`src/rtl/apc_stream_accumulator.sv`:
```
// apc_stream_accumulator
// Sums the per-cycle counts of a 16-input approximate parallel counter over one
// stochastic bit-stream frame of STREAM_LEN accepted beats. Each frame total is
// presented on a registered valid/ready result port.
module apc_stream_accumulator #(
  parameter int unsigned STREAM_LEN = 256,
  parameter int unsigned LEN_W      = 8,
  parameter int unsigned ACC_W      = 13
) (
  input  logic             clk,
  input  logic             rst,
  input  logic             start,
  input  logic [4:0]       cnt_in,
  input  logic             cnt_valid,
  output logic             busy,
  output logic [ACC_W-1:0] res_sum,
  output logic             res_valid,
  input  logic             res_ready,
  output logic             err
);

  localparam int unsigned CNT_W = 5;
  localparam logic [CNT_W-1:0] CNT_MAX   = CNT_W'(16);
  localparam logic [LEN_W-1:0] LAST_BEAT = LEN_W'(STREAM_LEN - 1);

  typedef enum logic [1:0] {
    ST_IDLE = 2'd0,
    ST_ACC  = 2'd1,
    ST_HOLD = 2'd2
  } state_e;

  state_e             state_q, state_d;
  logic [ACC_W-1:0]   acc_q, acc_d;
  logic [LEN_W-1:0]   beat_q, beat_d;
  logic               err_q, err_d;
  logic [ACC_W-1:0]   res_sum_q, res_sum_d;
  logic               res_valid_q, res_valid_d;
  logic               busy_q, busy_d;

  logic               cnt_illegal;
  logic [CNT_W-1:0]   cnt_clamped;
  logic [ACC_W-1:0]   acc_sum;

  // Saturate out-of-range counts at 16 and form the running sum with this beat
  always_comb begin
    cnt_illegal = (cnt_in > CNT_MAX);
    cnt_clamped = cnt_illegal ? CNT_MAX : cnt_in;
    acc_sum     = acc_q + ACC_W'(cnt_clamped);
  end

  // Next-state and datapath control for the IDLE / ACC / HOLD frame sequencer
  always_comb begin
    state_d     = state_q;
    acc_d       = acc_q;
    beat_d      = beat_q;
    err_d       = err_q;
    res_sum_d   = res_sum_q;
    res_valid_d = res_valid_q;

    unique case (state_q)
      ST_IDLE: begin
        // Beats arriving before a frame starts are dropped, not buffered.
        if (start) begin
          state_d = ST_ACC;
          acc_d   = '0;
          beat_d  = '0;
          err_d   = 1'b0;
        end
      end

      ST_ACC: begin
        // Stalls (cnt_valid=0) simply hold; start is ignored mid-frame.
        if (cnt_valid) begin
          acc_d  = acc_sum;
          beat_d = beat_q + LEN_W'(1);
          if (cnt_illegal) begin
            err_d = 1'b1;
          end
          if (beat_q == LAST_BEAT) begin
            state_d     = ST_HOLD;
            res_sum_d   = acc_sum;
            res_valid_d = 1'b1;
          end
        end
      end

      ST_HOLD: begin
        // Result is never overwritten: a new frame may only start on the handshake.
        if (res_ready) begin
          res_valid_d = 1'b0;
          if (start) begin
            state_d = ST_ACC;
            acc_d   = '0;
            beat_d  = '0;
            err_d   = 1'b0;
          end else begin
            state_d = ST_IDLE;
          end
        end
      end

      default: begin
        state_d     = ST_IDLE;
        res_valid_d = 1'b0;
      end
    endcase

    busy_d = (state_d == ST_ACC);
  end

  // State and output registers with synchronous reset; a reset mid-frame discards it
  always_ff @(posedge clk) begin
    if (rst) begin
      state_q     <= ST_IDLE;
      acc_q       <= '0;
      beat_q      <= '0;
      err_q       <= 1'b0;
      res_sum_q   <= '0;
      res_valid_q <= 1'b0;
      busy_q      <= 1'b0;
    end else begin
      state_q     <= state_d;
      acc_q       <= acc_d;
      beat_q      <= beat_d;
      err_q       <= err_d;
      res_sum_q   <= res_sum_d;
      res_valid_q <= res_valid_d;
      busy_q      <= busy_d;
    end
  end

  assign busy      = busy_q;
  assign res_sum   = res_sum_q;
  assign res_valid = res_valid_q;
  assign err       = err_q;

endmodule

```
`config.mk`:
```
export PLATFORM = asap7
export DESIGN_NAME = apc_stream_accumulator
export DESIGN_NICKNAME = d
export VERILOG_FILES = /design/src/rtl/apc_stream_accumulator.sv
export SDC_FILE = /design/constraint.sdc
export NUM_CORES = 1
export LEC_CHECK = 0
export CAP_MARGIN = 20
export CORE_AREA = 3 3 10.3 10.5
export CORNER = TC
export DETAILED_ROUTE_END_ITERATION = 10
export DIE_AREA = 0 0 13.3 13.5
export DONT_BUFFER_PORTS = 1
export PLACE_DENSITY = 0.79
export SYNTH_ARGS = -nofsm -noshare
export SYNTH_HDL_FRONTEND = slang
export SYNTH_SLANG_ARGS = --single-unit
```
`constraint.sdc`:
```
# times in ps, capacitances in fF
create_clock -name clk -period 440 [get_ports clk]
set_input_delay 88 -clock clk [delete_from_list [all_inputs] [get_ports clk]]
set_output_delay 88 -clock clk [all_outputs]
set_load 2 [all_outputs]
```
==> summary.txt, run 1 <==
status - finished clean
GRT Util Overall - 0.0391
Pint - 0.129 mW
RSZ-0062 raised after global routing - false
Worst-Skew Late Latency - 53 ps
Critical Path AT - 401 ps
post-layout net count - 267
Initial DRC Count - 79
largest cells by area after synthesis - DFFHQNx1 (35%), OA21x2 (6.4%), XNOR2x2 (5.5%)
worst min-delay path class - in2reg
total number of vias - 2,125
slew margin rel. - 0.489
Leak - 29.7 nW
Hold Path Cell Cnt - 1
post_cts resized - 0
cells after synthesis - 260
Setup Buffers After CTS - 0
Max VDD drop - 1500 µV
CTS clk-pin slew, worst paths - 35 ps
die area - 180 µm²
Final Setup Violations - 0
Critical Path RT - 486 ps
row count - 26
fin crit period - 355 ps
period utilisation layout - 0.808
ys async rst share - 0
first-pass GRT wire length - 913 µm
TritonCTS clock tree - built
Root Driver - BUFx2
routed vias/inst - 6.88
Antenna Cells - 0
crit path kind - reg2reg
power per cell area - 5280 nW/µm²
min-delay src - rst
GP Congestion - 0.508
Max Cap Viol - 0
vias in the first global route - 1,859
Post-DP HPWL - 441 µm
Psw - 0.0461 mW
IO Pins - 26
pin count of the biggest net entering global routing - 25
Clock Sinks - 38
fraction of layout cells with a size suffix above 1 - 0.272
DR pass1 iterations - 3
routed len/inst - 1.85 µm
# DRC - 0
gr ovfl total - 0
Slew Limit Fails - 0
cell with the most instances after synthesis - DFFHQNx1
fmax - 2810 MHz
Net Count, Synth - 271
Clock Skews - 5.31 ps
R2R setup slack - 85 ps
sw frac - 0.264
Hold Slack - 24.1 ps
TNS Setup - 0 ps
Hold Vio Cnt, Final - 0
top cell type's share of synthesized area - 0.345
ys flop type - DFFHQNx1
# hold bufs at CTS - 0
CTS buffer count - 5
clock share of power - 0.287
starting density of the core - 0.632
Die Width - 13.3 µm
worst reg2reg startpoint - busy
Warnings, synthesis - 1
Fill cells - 281
reg2reg path depth - 7
clock tree buffer depth - 2
Total Routed Length - 571 µm
post-route ant nets - 0
fin util - 0.652
Hold Path End - state_q[1]
Flop pwr share - 0.594
Clock H-tree levels - 2
Core Region - 50.8 µm²
Post-Syn Area per Cell - 0.123 µm²
combinational power share - 0.120
crit end category - flop
number of port buffers - 0
Synth area leader - DFFHQNx1
Die Span Y - 13.5 µm
Cell Area, Synth - 32.1 µm²
r2r endpoint - res_sum[10]
Yosys reg bits - 38
Seq/Total Area, Yosys - 0.345
Worst Setup Start Kind - flop
critical path fanouts, max - 14
Synth-to-Final Area Change - 3.18%
commonest cells in the netlist - DFFHQNx1 (38), INVx1 (35), OA21x2 (20)
Worst Max-Slew Pin Slew - 164 ps
Distinct cells, synth - 34
Worst Setup SP - busy
registers in the layout, summed over array words and instances (netlist names):
register   count
res_sum       13
acc_q         13
state_q        1
res_valid      1
err            1
busy           1
beat_q         8
area by class of cell:
type	count	area, µm²	share of cell area
clock buffers	7	0.510	0.0154
clock inverters	1	0.0729	0.00220
inverters	36	1.68	0.0506
multi-input cells	175	18.3	0.551
flip-flops and latches	38	11.1	0.335
well taps	52	1.52	0.0458
logic make-up after synthesis:
family / Yosys count / share of synthesized area
AOI/OAI and AO/OA: 60 / 0.208
xor gates and xnor gates: 13 / 0.0659
adders and majority gates: 3 / 0.0145
buffers and inverters: 47 / 0.0859
DFF: 38 / 0.345
and+or+nand+nor: 99 / 0.280
layer usage:
metal	routed length, µm	up-vias	track usage
M2	232	1141	0.0874
M4	64	16	0.0201
M5	21	0	0.0122
M7	0	-	0
M3	253	102	0.0711
M6	0	0	0
M1	-	866	-
how the worst max path moves through the flow:
| stage | cells past startpoint | slack (ps) | end |
|---|---|---|---|
| 3_5_place_dp | 7 | 85 | res_sum[10] |
| 3_3_place_gp | 7 | 91 | res_sum[10] |
| 4_1_cts | 7 | 86 | res_sum[10] |
| 5_1_grt | 7 | 71 | res_sum[10] |
| 2_1_floorplan | 11 | 80 | res_sum[6] |
| 6_report | 7 | 85 | res_sum[10] |
worst max-delay path, stage by stage (launching register included):
cell	delay (ps)
DFFHQNx1	66
INVx1	33
AND2x2	38
NAND2x1	42
OR3x1	77
INVx1	37
AND4x1	35
OR3x1	17
power by group through the flow:
stage	clock [mW]	sequential, mW	combinational [mW]
6_report	0.0501	0.104	0.0209
5_1_grt	0.0544	0.104	0.0220
4_1_cts	0.0505	0.104	0.0210
3_5_place_dp	0	0.108	0.0210
3_3_place_gp	0	0.108	0.0209
2_1_floorplan	0	0.108	0.0224
through the flow:
stage	setup WS (ps)	std cells	power, mW	area [µm²]
finish	84.6	309	0.175	33.1
global route	71.0	309	0.180	33.1
CTS	86.4	309	0.175	33.1
detailed placement	85.2	301	0.129	32.5
global placement	90.7	301	0.129	32.5
floorplan	80.2	260	0.131	32.1
layout by cell type (no fill, tap or decap), types with 7 or more instances in the layout:
| cell type | instances |
|---|---|
| NOR2x1 | 14 |
| OR2x2 | 7 |
| AO21x1 | 13 |
| AND3x1 | 18 |
| OR3x1 | 19 |
| INVx1 | 35 |
| AND2x2 | 11 |
| NAND2x1 | 17 |
| BUFx2 | 7 |
| OA211x2 | 7 |
| DFFHQNx1 | 38 |
| XNOR2x2 | 11 |
| OA21x2 | 20 |
Note: power is estimated with default switching activity, not from simulation.
==> run 2: changes to the inputs <==
clock period = 355 ps   (was 440 ps; I/O delays follow)
==> run 2 against run 1 <==
Effect of this change: power grew 33%; first-iteration DRC count fell by 38%; combinational power up 33%; largest cell class unchanged; highest routed layer unchanged.
==> summary.txt, run 2 (synthesis results as in run 1) <==
GRT Util Overall - 0.0398
post-route ant nets - 0
Worst Setup Start Kind - flop
Synth-to-Final Area Change - 5.36%
total number of vias - 2,114
Total Routed Length - 576 µm
worst reg2reg startpoint - acc_q[0]
Die Span Y - 13.5 µm
first-pass GRT wire length - 937 µm
clock tree buffer depth - 2
Initial DRC Count - 49
commonest non-fill, non-tap cell in the layout - DFFHQNx1
min-delay src - rst
Slew Limit Fails - 0
# hold bufs at CTS - 0
crit path kind - reg2reg
fin crit period - 324 ps
Clock Sinks - 38
Core Region - 50.8 µm²
post_cts resized - 0
wire length on M2 - 240 µm
Worst Max-Slew Pin Slew - 99.0 ps
Fill cells - 281
Worst-Skew Late Latency - 53 ps
Antenna Cells - 0
Clock H-tree levels - 2
worst min-delay path class - in2reg
die area - 180 µm²
vias in the first global route - 1,991
M4 routed WL - 60 µm
pin count of the biggest net entering global routing - 18
fmax - 3080 MHz
gr ovfl total - 0
status - finished clean
routed wl M3 - 257 µm
TNS Setup - 0 ps
period utilisation layout - 0.913
most frequent cells in the layout - DFFHQNx1 (38), INVx1 (35), OA21x2 (20), OR3x1 (19), AND3x1 (18)
number of port buffers - 0
Critical Path RT - 402 ps
Max Cap Viol - 0
Root Driver - BUFx2
routed len/inst - 1.83 µm
Final Setup Violations - 0
IO Pins - 26
critical path fanouts, max - 3
routed vias/inst - 6.71
post-layout net count - 273
Worst Setup SP - acc_q[0]
CTS buffer count - 5
slew margin rel. - 0.691
Hold Vio Cnt, Final - 0
crit end category - flop
starting density of the core - 0.632
DR pass1 iterations - 2
power per cell area - 6860 nW/µm²
Max VDD drop - 1610 µV
# DRC - 0
row count - 26
GP Congestion - 0.510
Leak - 31.0 nW
CTS clk-pin slew, worst paths - 36 ps
Die Width - 13.3 µm
Hold Slack - 6.49 ps
fraction of layout cells with a size suffix above 1 - 0.289
Critical Path AT - 371 ps
Setup Buffers After CTS - 0
Post-DP HPWL - 448 µm
Hold Path Cell Cnt - 1
reg2reg path depth - 10
RSZ-0062 raised after global routing - false
TritonCTS clock tree - built
Clock Skews - 5.67 ps
## run 2: cell types whose count changed in the layout (fill, tap and decap cells not counted)
| cell | change |
|---|---|
| BUFx3 | +6 |
| BUFx10 | +1 |
| BUFx2 | -1 |
| BUFx4f | +1 |
| INVx3 | -1 |
## run 2: cell type report
type                    instances  area [µm²]  area share
flip-flops and latches         38        11.1       0.328
clock buffers                   8       0.758      0.0224
repair buffers                  6       0.525      0.0155
well taps                      52        1.52      0.0448
inverters                      36        1.68      0.0496
multi-input cells             175        18.3       0.540
## run 2: stage by stage
step,power [mW],cell area [µm²],cells,setup slack [ps],utilization
after floorplan,0.162,32.1,260,12.2,-
after global placement,0.162,33.1,307,23.7,0.651
after detailed placement,0.162,33.1,307,18.3,0.651
after CTS,0.232,33.8,315,31.7,0.666
after global routing,0.238,33.8,315,19.6,0.666
final,0.232,33.8,315,30.8,0.666
## run 2: worst paths after layout
kind | end | slack, ps
setup / recovery | res_sum[6] | 31
hold / removal | state_q[1] | 6
setup reg to reg | res_sum[6] | 31
hold reg to reg | res_sum[9] | 66
## run 2: critical path, cell delays in order, from the launching register on
cell      delay (ps)
DFFHQNx1          61
INVx1             16
AND3x1            22
FAx1              28
INVx1             22
MAJx2             32
MAJx2             31
OA211x2           37
XNOR2x2           31
AO21x1            18
AND2x2            19
## run 2: per-layer routing
metal	GRT usage	part of all wire
M7	0	0
M6	0	0
M4	0.0210	0.10
M2	0.0893	0.42
M5	0.0110	0.033
M3	0.0725	0.45
## run 2: power by group
group | total, mW | switching, mW | internal (mW)
sequential | 0.128 | 0.00123 | 0.127
clock | 0.0756 | 0.0417 | 0.0339
combinational | 0.0278 | 0.0153 | 0.0125
total | 0.232 | 0.0582 | 0.174
